$ cat src/rtl/pic_8259_pkg.sv
// Shared constants and rotate/rank helpers for the 8259A priority arbiter.
package pic_8259_pkg;

  localparam int unsigned NUM_IR = 8;

  function automatic logic [7:0] rotate_right8(input logic [7:0] v, input logic [2:0] n);
    logic [15:0] d;
    d = {v, v} >> n;
    return d[7:0];
  endfunction

  function automatic logic [7:0] rotate_left8(input logic [7:0] v, input logic [2:0] n);
    logic [15:0] d;
    d = {v, v} << n;
    return d[15:8];
  endfunction

  // Lower rank means higher priority; level (rotate+1) mod 8 has rank 0.
  function automatic logic [2:0] rank_of(input logic [2:0] level, input logic [2:0] priority_rotate);
    return level - priority_rotate - 3'd1;
  endfunction

  function automatic logic [2:0] level_of(input logic [7:0] one_hot);
    logic [2:0] l;
    l = '0;
    for (int unsigned i = 0; i < NUM_IR; i++) begin
      if (one_hot[i]) l = i[2:0];
    end
    return l;
  endfunction

endpackage

$ cat src/rtl/pic_priority_select.sv
// Rotating-priority resolver: returns the one-hot highest-priority set bit, or zero.
module pic_priority_select
  import pic_8259_pkg::*;
(
  input  logic [NUM_IR-1:0] vector,
  input  logic [2:0]        priority_rotate,
  output logic [NUM_IR-1:0] one_hot
);

  logic [2:0] shift;
  logic [7:0] rotated;
  logic [7:0] lowest;

  // Rotating by rotate+1 puts the highest-priority level at bit 0.
  assign shift   = priority_rotate + 3'd1;
  assign rotated = rotate_right8(vector, shift);
  assign lowest  = rotated & (~rotated + 8'd1);
  assign one_hot = rotate_left8(lowest, shift);

endmodule

$ cat src/rtl/pic_priority_arbiter.sv
// 8259A IRR/ISR owner: request capture, masking, nesting check and registered grant.
module pic_priority_arbiter
  import pic_8259_pkg::*;
(
  input  logic              clock,
  input  logic              reset_n,
  input  logic [NUM_IR-1:0] interrupt_request_pin,
  input  logic              level_or_edge_triggered_config,
  input  logic              special_fully_nest_config,
  input  logic              freeze,
  input  logic [NUM_IR-1:0] clear_interrupt_request,
  input  logic [NUM_IR-1:0] interrupt_mask,
  input  logic              special_mask_mode,
  input  logic [NUM_IR-1:0] interrupt_special_mask,
  input  logic              latch_in_service,
  input  logic [NUM_IR-1:0] end_of_interrupt,
  input  logic [2:0]        priority_rotate,
  output logic [NUM_IR-1:0] interrupt_request_register,
  output logic [NUM_IR-1:0] in_service_register,
  output logic [NUM_IR-1:0] interrupt,
  output logic [NUM_IR-1:0] highest_level_in_service,
  output logic              interrupt_valid
);

  logic [NUM_IR-1:0] prev_pin;
  logic [NUM_IR-1:0] irr_q, irr_next;
  logic [NUM_IR-1:0] isr_q, isr_next;
  logic [NUM_IR-1:0] int_q;
  logic [NUM_IR-1:0] masked_isr;
  logic [NUM_IR-1:0] candidate;
  logic [NUM_IR-1:0] hlis;
  logic [NUM_IR-1:0] grant;
  logic [2:0]        cand_rank;
  logic [2:0]        hlis_rank;

  always_comb begin
    irr_next = irr_q;
    for (int unsigned i = 0; i < NUM_IR; i++) begin
      if (clear_interrupt_request[i])
        irr_next[i] = 1'b0;
      else if (freeze)
        irr_next[i] = irr_q[i];
      else if (level_or_edge_triggered_config)
        irr_next[i] = interrupt_request_pin[i];
      else if (interrupt_request_pin[i] && !prev_pin[i])
        irr_next[i] = 1'b1;
      else if (!interrupt_request_pin[i])
        irr_next[i] = 1'b0;
    end
  end

  assign isr_next   = (isr_q & ~end_of_interrupt) | (latch_in_service ? int_q : '0);
  assign masked_isr = special_mask_mode ? (isr_q & ~interrupt_special_mask) : isr_q;

  pic_priority_select u_select_irr (
    .vector          (irr_q & ~interrupt_mask),
    .priority_rotate (priority_rotate),
    .one_hot         (candidate)
  );

  pic_priority_select u_select_isr (
    .vector          (masked_isr),
    .priority_rotate (priority_rotate),
    .one_hot         (hlis)
  );

  // A non-zero masked ISR always yields a non-zero hlis, so its rank is meaningful.
  always_comb begin
    grant     = '0;
    cand_rank = rank_of(level_of(candidate), priority_rotate);
    hlis_rank = rank_of(level_of(hlis), priority_rotate);
    if (candidate != '0) begin
      if (masked_isr == '0)
        grant = candidate;
      else if ((cand_rank < hlis_rank) ||
               (special_fully_nest_config && (cand_rank == hlis_rank)))
        grant = candidate;
    end
  end

  always_ff @(posedge clock or negedge reset_n) begin
    if (!reset_n) begin
      prev_pin <= '0;
      irr_q    <= '0;
      isr_q    <= '0;
      int_q    <= '0;
    end else begin
      prev_pin <= interrupt_request_pin;
      irr_q    <= irr_next;
      isr_q    <= isr_next;
      if (!freeze) int_q <= grant;
    end
  end

  assign interrupt_request_register = irr_q;
  assign in_service_register        = isr_q;
  assign interrupt                  = int_q;
  assign highest_level_in_service   = hlis;
  assign interrupt_valid            = |int_q;

endmodule
$ cat config.mk
export PLATFORM = asap7
export DESIGN_NAME = pic_priority_arbiter
export DESIGN_NICKNAME = d
export VERILOG_FILES = /design/src/rtl/pic_8259_pkg.sv /design/src/rtl/pic_priority_select.sv /design/src/rtl/pic_priority_arbiter.sv
export SDC_FILE = /design/constraint.sdc
export NUM_CORES = 1
export LEC_CHECK = 0
export BUFFER_PORTS_ARGS = -buffer_cell BUFx2_ASAP7_75t_R
export CAP_MARGIN = 15
export CELL_PAD_IN_SITES_DETAIL_PLACEMENT = 1
export CELL_PAD_IN_SITES_GLOBAL_PLACEMENT = 1
export CORE_MARGIN = 0.75
export CORE_UTILIZATION = 49
export CORNER = TC
export DETAILED_ROUTE_END_ITERATION = 8
export HOLD_SLACK_MARGIN = 6.0
export PLACE_DENSITY = 0.93
export SETUP_SLACK_MARGIN = 10.0
export SYNTH_ARGS = -nofsm -noshare
export SYNTH_HDL_FRONTEND = slang
export SYNTH_HIERARCHICAL = 1
export SYNTH_MINIMUM_KEEP_SIZE = 0
export SYNTH_SLANG_ARGS = --single-unit
$ cat constraint.sdc
# times in ps, capacitances in fF
create_clock -name clock -period 1680 [get_ports clock]
set_input_delay 84 -clock clock [delete_from_list [all_inputs] [get_ports clock]]
set_output_delay 84 -clock clock [all_outputs]
set_load 3 [all_outputs]
==> results of run 1 <==
## power by group
group | internal, mW | switching [mW] | total, mW
clock | 0.00844 | 0.00738 | 0.0158
sequential | 0.0247 | 0.00679 | 0.0315
combinational | 0.0475 | 0.0555 | 0.103
## per-layer routing
layer	vias up	share of wire	wire length, µm	track usage
M1	2087	-	-	-
M2	2955	0.35	575	0.273
M3	403	0.52	848	0.266
M4	50	0.10	165	0.0236
M5	0	0.023	37	0.0241
M6	0	0	0	0
M7	-	0	0	0
## registers in the layout, indices dropped and copies added (netlist names)
register	count
interrupt_request_register	8
interrupt	8
in_service_register	8
prev_pin	8
## worst min path at each step
stage / startpoint / to / slack, ps / cells past startpoint
after global routing: interrupt_request_pin[5] / prev_pin[5]$_DFF_PN0_ / 26 / 1
after detailed placement: interrupt[5]$_DFFE_PN0N_ / in_service_register[5]$_DFF_PN0_ / 63 / 1
after CTS: interrupt_request_pin[6] / prev_pin[6]$_DFF_PN0_ / 29 / 1
after global placement: interrupt[6]$_DFFE_PN0N_ / in_service_register[6]$_DFF_PN0_ / 62 / 1
after floorplan: interrupt[4]$_DFFE_PN0N_ / in_service_register[4]$_DFF_PN0_ / 57 / 1
final: interrupt_request_pin[6] / prev_pin[6]$_DFF_PN0_ / 30 / 1
## worst register-to-register path, stage by stage, from the launching register on
cell and delay, ps:
DFFASRHQNx1 73, AOI21x1 29, OR2x2 34, OA211x2 48, OR3x1 45, OAI22x1 39, AND5x2 48, OA31x2 28
OA211x2 29, INVx1 10, AO21x1 20, AO221x1 45, NAND2x1 25, FAx1 24, XOR2x2 47, XNOR2x1 26
XOR2x2 33, NAND2x1 15, OA31x2 43, OA21x2 29
## cell usage after synthesis (6+ instances only)
| master | instances | share of area |
|---|---|---|
| OA211x2 | 49 | 0.088 |
| AO221x1 | 13 | 0.029 |
| OR4x1 | 7 | 0.011 |
| OAI22x1 | 10 | 0.023 |
| OR3x1 | 50 | 0.068 |
| OA21x2 | 42 | 0.066 |
| DFFASRHQNx1 | 32 | 0.19 |
| XNOR2x2 | 6 | 0.015 |
| AND3x1 | 25 | 0.034 |
| OR2x2 | 26 | 0.035 |
| NOR2x1 | 33 | 0.045 |
| AO21x1 | 16 | 0.022 |
| AOI22x1 | 12 | 0.027 |
| XOR2x2 | 7 | 0.017 |
| AND4x1 | 8 | 0.013 |
| BUFx2 | 16 | 0.018 |
| NAND2x1 | 16 | 0.022 |
| NOR3x1 | 13 | 0.032 |
| AND2x2 | 17 | 0.023 |
| INVx1 | 52 | 0.035 |
| BUFx3 | 21 | 0.028 |
| AOI21x1 | 10 | 0.018 |
## cell families (layout without fill, tap and decap cells)
logic type,Yosys count,after routing,share of synthesized area
adder cells (fa/ha/maj),3,3,0.00834
AND/OR/NAND/NOR,204,204,0.306
AO/OA/AOI/OAI,184,184,0.359
other,1,32,0.000677
buffers and inverters,95,143,0.101
flip-flops,32,32,0.188
XOR/XNOR,15,15,0.0377
## final cells by class
cell class | instances | area, µm² | area share
clock buffer | 7 | 0.787 | 0.0111
inverter | 54 | 2.45 | 0.0344
multi-input combinational | 406 | 46.0 | 0.646
sequential | 32 | 12.1 | 0.170
tap | 84 | 2.45 | 0.0344
tie | 32 | 1.40 | 0.0197
timing repair buffer | 82 | 5.98 | 0.0840
## per-stage QoR
step | setup WS [ps] | power, mW | instance area [µm²] | hold slack, ps
after CTS | 845 | 0.150 | 71.2 | 28.5
after global routing | 805 | 0.156 | 71.2 | 26.0
final | 824 | 0.150 | 71.2 | 30.0
after global placement | 807 | 0.132 | 70.4 | 62.2
after detailed placement | 789 | 0.134 | 70.4 | 63.2
after floorplan | 973 | 0.117 | 66.0 | 57.1
==> results_dict.tcl, run 1 <==
set metrics [dict create \
    netlist_area_um2 64.6 \
    io_pins 83 \
    final_common_cell "BUFx2" \
    cp_num_buf_inv 3 \
    reg2reg_to "interrupt[1]$_DFFE_PN0N_" \
    yosysWarnings 34 \
    antennaDiodeCount 0 \
    avgSynthCellArea_um2 0.121 \
    cp_data_required_time_ps 1717 \
    drt_iter0_drc 201 \
    io_buffers 82 \
    num_vias 5495 \
    clock-root-buffer "BUFx4" \
    vdd_drop_max_v 0.000797 \
    place_inst 690 \
    clock.fmax_mhz 1170 \
    p_leak_nw 49.8 \
    grt_start_max_net_pins 51 \
    drcViolationCount 0 \
    routabilityCongestion 0.580 \
    grt_pass1_vias 5379 \
    layout_common_cells "BUFx2, INVx1, OR3x1" \
    clock_sinks 32 \
    tightestPinTransition_ps 200 \
    path_class "input port to flop" \
    r2r_slack_ps 974 \
    row_count 42 \
    die-area_um2 169 \
    track_usage 0.121 \
    overflow 0 \
    cts_buffers 5 \
    synth-seq-cells 32 \
    drt-wirelength-per-cell_um 2.33 \
    cp_num_cells 19 \
    maxSlewViolCount 0 \
    reg2reg_from "in_service_register[7]$_DFF_PN0_" \
    h-tree-depth 2 \
    post-route-period-util 0.510 \
    finalSetupViolCount 0 \
    status "finished, final reports clean" \
    drv_cap 0 \
    final_cells 697 \
    fin_skew_ps 2.71 \
    critPathSlowestCell "INVx1" \
    crit_chain "BUFx2 > INVx1 > OA211x2 > OR3x1 > OAI22x1 > AND5x2 > OA31x2 > OA211x2 > INVx1 > AO21x1 > AO221x1 > NAND2x1 > FAx1 > XOR2x2 > XNOR2x1 > XOR2x2 > NAND2x1 > OA31x2 > OA21x2" \
    cp-endpoint "interrupt[1]$_DFFE_PN0N_" \
    drt.antenna.violating_nets 0 \
    cp_data_arrival_time_ps 893 \
    reg2reg_depth 19 \
    cts_max_path_buffers 2 \
    yosysSeqAreaShare 0.188 \
    synth_flop_cell "DFFASRHQNx1" \
    firstDrtPassIters 4 \
    hp-class "input port to flop" \
    die_height_um 13.0 \
    min_period_ps 856 \
    crit_fanout 50 \
    timing.slew.headroom 0.374 \
    setup_tns_ps 0 \
    avgViaCountPerCell 7.88 \
    final.fill_count 995 \
    syn-instance-count 534 \
    startpoint "priority_rotate[0]" \
    die_w_um 13.0 \
    area_delta_synth_final_pct 10.1 \
    hold_buffers 0 \
    cts.repair.resized 0 \
    cp-start-kind "input port" \
    synth.distinct_cells 46 \
    clock_latency_ps 55 \
    fin_nets 665 \
    max_stage_delay_ps 110 \
    final_core_util 0.548 \
    initial_core_util 0.498 \
    clkTransAtPathRegs_ps 19 \
    hpwl_um 1260 \
    cts_tree "built" \
    grt_pass1_wl_um 2650 \
    power_density_nw_per_um2 2110 \
    drive_gt1_frac 0.424 \
    coreArea_um2 130 \
    end_kind "flop" \
    postCtsSetupBuffers 0 \
    cp_top_family "compound AO/OA/AOI/OAI gates" \
    synth-async-reset-ratio 1.00 \
    finalWirelength_um 1630 \
    finalHoldViolations 0 \
    rsz0062_at_grt "false" \
]
Note: power is estimated with default switching activity, not from simulation.
==> run 2: changes to the inputs <==
--- a/config.mk
+++ b/config.mk
@@ -10,11 +10,11 @@
 export CELL_PAD_IN_SITES_DETAIL_PLACEMENT = 1
 export CELL_PAD_IN_SITES_GLOBAL_PLACEMENT = 1
 export CORE_MARGIN = 0.75
-export CORE_UTILIZATION = 49
+export CORE_UTILIZATION = 45
 export CORNER = TC
 export DETAILED_ROUTE_END_ITERATION = 8
 export HOLD_SLACK_MARGIN = 6.0
-export PLACE_DENSITY = 0.93
+export PLACE_DENSITY = 0.87
 export SETUP_SLACK_MARGIN = 10.0
 export SYNTH_ARGS = -nofsm -noshare
 export SYNTH_HDL_FRONTEND = slang
==> constraint.sdc (replaced) <==
# times in ps, capacitances in fF
create_clock -name clock -period 800 [get_ports clock]
set_input_delay 40 -clock clock [delete_from_list [all_inputs] [get_ports clock]]
set_output_delay 40 -clock clock [all_outputs]
set_load 3 [all_outputs]
==> results_dict.tcl, run 2 (same netlist as run 1, synthesis figures left out) <==
set metrics [dict create \
    row_count 44 \
    rsz0062_at_grt "false" \
    clock_sinks 32 \
    finalWirelength_um 1670 \
    share_comb_of_total_power 0.687 \
    finalHoldViolations 0 \
    drive_gt1_frac 0.453 \
    die-area_um2 182 \
    crit_fanout 8 \
    fin_skew_ps 2.58 \
    max_stage_delay_ps 79 \
    die_w_um 13.5 \
    reg2reg_to "interrupt[6]$_DFFE_PN0N_" \
    routabilityCongestion 0.591 \
    drcViolationCount 0 \
    setup_tns_ps 0 \
    p_switching_mw 0.147 \
    overflow 0 \
    status "finished, final reports clean" \
    cp-start-kind "flop" \
    r2r_slack_ps 100 \
    startpoint "in_service_register[0]$_DFF_PN0_" \
    die_height_um 13.5 \
    post-route-period-util 0.875 \
    p_clk_frac 0.104 \
    crit_chain "AOI21x1 > OR2x2 > OA211x2 > OR3x1 > OAI22x1 > AND5x2 > OA31x2 > OA211x2 > INVx1 > AO21x1 > AO221x1 > NAND2x1 > FAx1 > XOR2x2 > XNOR2x1 > XOR2x2 > NAND2x1 > OA31x2 > OA21x2" \
    cts_max_path_buffers 2 \
    grt_pass1_vias 5461 \
    p_leak_nw 52.1 \
    finalSetupViolCount 0 \
    grt_pass1_wl_um 2670 \
    h-tree-depth 2 \
    firstDrtPassIters 4 \
    reg2reg_depth 19 \
    intPower_mw 0.171 \
    io_pins 83 \
    layout_common_cells "BUFx2, INVx1, OR3x1" \
    hp-class "input port to flop" \
    drt.antenna.violating_nets 0 \
    switching_share 0.461 \
    antennaDiodeCount 0 \
    clock-root-buffer "BUFx4" \
    clock_latency_ps 54 \
    power_density_nw_per_um2 4320 \
    cp_data_required_time_ps 837 \
    avgViaCountPerCell 7.88 \
    vdd_drop_max_v 0.00145 \
    final_core_util 0.520 \
    drv_cap 0 \
    cp_data_arrival_time_ps 738 \
    hpwl_um 1290 \
    drt_iter0_drc 183 \
    tightestPinTransition_ps 140 \
    fin_nets 696 \
    timing.slew.headroom 0.563 \
    drt-wirelength-per-cell_um 2.27 \
    clock.fmax_mhz 1430 \
    whs_ps 8.01 \
    cts.repair.resized 0 \
    coreArea_um2 142 \
    cts_tree "built" \
    end_kind "flop" \
    io_buffers 82 \
    initial_core_util 0.456 \
    cts_buffers 5 \
    critPathSlowestCell "DFFASRHQNx1" \
    min_period_ps 700 \
    maxSlewViolCount 0 \
    num_vias 5774 \
    grt_start_max_net_pins 33 \
    seq_power_share 0.209 \
    reg2reg_from "in_service_register[0]$_DFF_PN0_" \
    final_common_cell "BUFx2" \
    cp-endpoint "interrupt[6]$_DFFE_PN0N_" \
    area_delta_synth_final_pct 14.0 \
    clkTransAtPathRegs_ps 19 \
    track_usage 0.113 \
    path_class "flop to flop" \
]
==> run 2: changes by cell type in the layout (fill, tap and decap cells not counted), sizes merged <==
cell	before	now
BUF	89	121
==> run 2: area by class of cell <==
class                           count  area, µm²
Inverter                           54       2.45
Tap cell                           88       2.57
Tie cell                           32       1.40
Multi-Input combinational cell    406       46.0
Sequential cell                    32       12.1
Clock buffer                        8      0.831
Fill cell                        1070       68.1
Timing Repair Buffer              113       8.33
==> run 2: worst max-delay path, delay by kind of cell (launching register included) <==
family / cells / cell delay, ps
flops: 1 / 79
simple gates: 5 / 159
compound gates: 9 / 304
xor+xnor: 3 / 102
fa+ha+maj: 1 / 22
buf+inv: 1 / 10
==> run 2: worst min-delay path by stage <==
stage	startpoint	endpoint	slack, ps	depth (start not counted)
3_5_place_dp	interrupt_request_pin[3]	prev_pin[3]$_DFF_PN0_	47	1
3_3_place_gp	interrupt_request_pin[7]	prev_pin[7]$_DFF_PN0_	46	1
4_1_cts	reset_n	in_service_register[4]$_DFF_PN0_	6	1
2_1_floorplan	reset_n	in_service_register[0]$_DFF_PN0_	19	0
5_1_grt	end_of_interrupt[4]	in_service_register[4]$_DFF_PN0_	7	3
6_report	end_of_interrupt[4]	in_service_register[4]$_DFF_PN0_	8	3
==> run 2: power by group through the flow <==
stage / Sequential [mW] / Combinational [mW] / Clock, mW
global route: 0.0672 / 0.228 / 0.0349
CTS: 0.0663 / 0.217 / 0.0332
global placement: 0.0671 / 0.210 / 0
finish: 0.0665 / 0.218 / 0.0330
detailed placement: 0.0671 / 0.214 / 0
floorplan: 0.0637 / 0.181 / 0
==> run 2: through the flow <==
step / instances / setup WS, ps / power (mW) / cell area [µm²]
after global placement: 700 / 80.7 / 0.277 / 71.0
after floorplan: 565 / 137 / 0.245 / 66.0
after global routing: 733 / 80.0 / 0.330 / 73.7
after detailed placement: 700 / 64.8 / 0.282 / 71.0
final: 733 / 99.7 / 0.318 / 73.7
after CTS: 732 / 103 / 0.317 / 73.6
==> run 2: what timing repair did <==
action	4_1_cts	5_1_grt
hold endpoints to repair	16	1
setup buffers	0	0
hold buffers	24	1
==> run 2: layer usage <==
layer | GRT usage | up-vias | wire (µm)
M1 | - | 2150 | -
M2 | 0.258 | 3169 | 614
M3 | 0.247 | 398 | 867
M4 | 0.0169 | 57 | 139
M5 | 0.0225 | 0 | 46
M6 | 0 | 0 | 0
M7 | 0 | - | 0
==> run 3: changes to the inputs <==
--- a/config.mk
+++ b/config.mk
@@ -12,6 +12,7 @@
 export CORE_MARGIN = 0.75
 export CORE_UTILIZATION = 45
 export CORNER = TC
+export CTS_BUF_LIST = BUFx8_ASAP7_75t_R BUFx16f_ASAP7_75t_R
 export DETAILED_ROUTE_END_ITERATION = 8
 export HOLD_SLACK_MARGIN = 6.0
 export PLACE_DENSITY = 0.87
==> results_dict.tcl, run 3 (same netlist as run 1, synthesis figures left out) <==
set metrics [dict create \
    die_w_um 13.5 \
    avgViaCountPerCell 7.78 \
    postLayoutSetupSlackWorst_ps 101 \
    cp_data_arrival_time_ps 728 \
    io_pins 83 \
    antennaDiodeCount 0 \
    routabilityCongestion 0.591 \
    grt_pass1_vias 5444 \
    cts_buffers 5 \
    fin_skew_ps 1.67 \
    min_period_ps 699 \
    cts_tree "built" \
    track_usage 0.112 \
    drcViolationCount 0 \
    die_height_um 13.5 \
    post-route-period-util 0.873 \
    coreArea_um2 142 \
    clkTransAtPathRegs_ps 13 \
    clock_sinks 32 \
    drt_iter0_drc 191 \
    seq_area_um2 12.1 \
    hpwl_um 1290 \
    dp_slack_ps 64.8 \
    num_vias 5630 \
    cp-start-kind "flop" \
    end_kind "flop" \
    final.fill_count 1075 \
    path_class "flop to flop" \
    drive_gt1_frac 0.442 \
    status "finished, final reports clean" \
    drt-wirelength-per-cell_um 2.28 \
    clock.fmax_mhz 1430 \
    row_count 44 \
    drt.antenna.violating_nets 0 \
    timing.slew.headroom 0.571 \
    drv_cap 0 \
    clock_latency_ps 46 \
    finalSetupViolCount 0 \
    hp-class "input port to flop" \
    multi_input_area_um2 46.0 \
    setup_tns_ps 0 \
    maxSlewViolCount 0 \
    tightestPinTransition_ps 137 \
    io_buffers 82 \
    die-area_um2 182 \
    whs_ps 13.1 \
    area_delta_synth_final_pct 13.4 \
    finalWirelength_um 1650 \
    finalHoldViolations 0 \
    power_density_nw_per_um2 4450 \
    cts_max_path_buffers 2 \
    postCtsSetupBuffers 0 \
    cp_data_required_time_ps 829 \
    layout_common_cells "BUFx2, INVx1, OR3x1" \
    fin_nets 687 \
    crit_fanout 8 \
    h-tree-depth 2 \
    firstDrtPassIters 4 \
    final_common_cell "BUFx2" \
    grt_pass1_wl_um 2640 \
    p_leak_nw 52.0 \
    rsz0062_at_grt "false" \
    grt_start_max_net_pins 33 \
    r2r_slack_ps 101 \
    clock-root-buffer "BUFx8" \
    overflow 0 \
    vdd_drop_max_v 0.00140 \
    initial_core_util 0.456 \
]
## run 3: changes by cell type in the layout (fill, tap and decap cells not counted)
cell	delta
INVx1	+2
BUFx4	-5
BUFx8	+5
BUFx2	-11
## run 3: layer usage
metal	vias to the layer above	share of wire	track usage	wire, µm
M1	2132	-	-	-
M2	3069	0.37	0.251	608
M3	379	0.52	0.245	858
M4	50	0.085	0.0189	140
M5	0	0.025	0.0225	41
M6	0	0	0	0
M7	-	0	0	0
## run 3: critical path, stage by stage, from the launching register on
cell and delay [ps]:
DFFASRHQNx1 77, AOI21x1 25, OR2x2 29, OA211x2 47, OR3x1 44, OAI22x1 38
AND5x2 47, OA31x2 27, OA211x2 29, INVx1 10, AO21x1 21, AO221x1 45
NAND2x1 24, FAx1 22, XOR2x2 44, XNOR2x1 26, XOR2x2 32, NAND2x1 15
OA31x2 43, OA21x2 28
## run 3: area by class of cell
cell class / count / share of cell area
Inverter: 54 / 0.0334
Tap cell: 88 / 0.0350
Clock buffer: 6 / 0.0143
Timing Repair Buffer: 104 / 0.105
Multi-Input combinational cell: 406 / 0.627
Clock inverter: 2 / 0.00119
Tie cell: 32 / 0.0191
Sequential cell: 32 / 0.165
## run 3: metrics by stage
| stage | utilization | power [mW] | std cells | area [µm²] |
|---|---|---|---|---|
| after floorplan | - | 0.245 | 565 | 66.0 |
| after global placement | 0.501 | 0.277 | 700 | 71.0 |
| after detailed placement | 0.501 | 0.282 | 700 | 71.0 |
| after CTS | 0.517 | 0.326 | 724 | 73.3 |
| after global routing | 0.517 | 0.339 | 724 | 73.3 |
| final | 0.517 | 0.326 | 724 | 73.3 |
## run 3: worst paths after layout
| check | from | endpoint | cells after the start |
|---|---|---|---|
| setup / recovery | in_service_register[0]$_DFF_PN0_ | interrupt[6]$_DFFE_PN0N_ | 19 |
| min in group asynchronous | reset_n | in_service_register[7]$_DFF_PN0_ | 1 |
| hold / removal | interrupt_request_pin[5] | prev_pin[5]$_DFF_PN0_ | 2 |
| hold reg to reg | interrupt[7]$_DFFE_PN0N_ | in_service_register[7]$_DFF_PN0_ | 1 |
| max in group asynchronous | reset_n | prev_pin[5]$_DFF_PN0_ | 1 |
| setup reg to reg | in_service_register[0]$_DFF_PN0_ | interrupt[6]$_DFFE_PN0N_ | 19 |
## run 3: what timing repair did
item	CTS	global route
gates resized for setup	0	0
hold buffers	16	0
hold endpoints to repair	16	0
## run 3: where the power goes
part           switching, mW  internal [mW]
Clock                 0.0159         0.0258
Sequential            0.0146         0.0521
Combinational          0.117          0.101
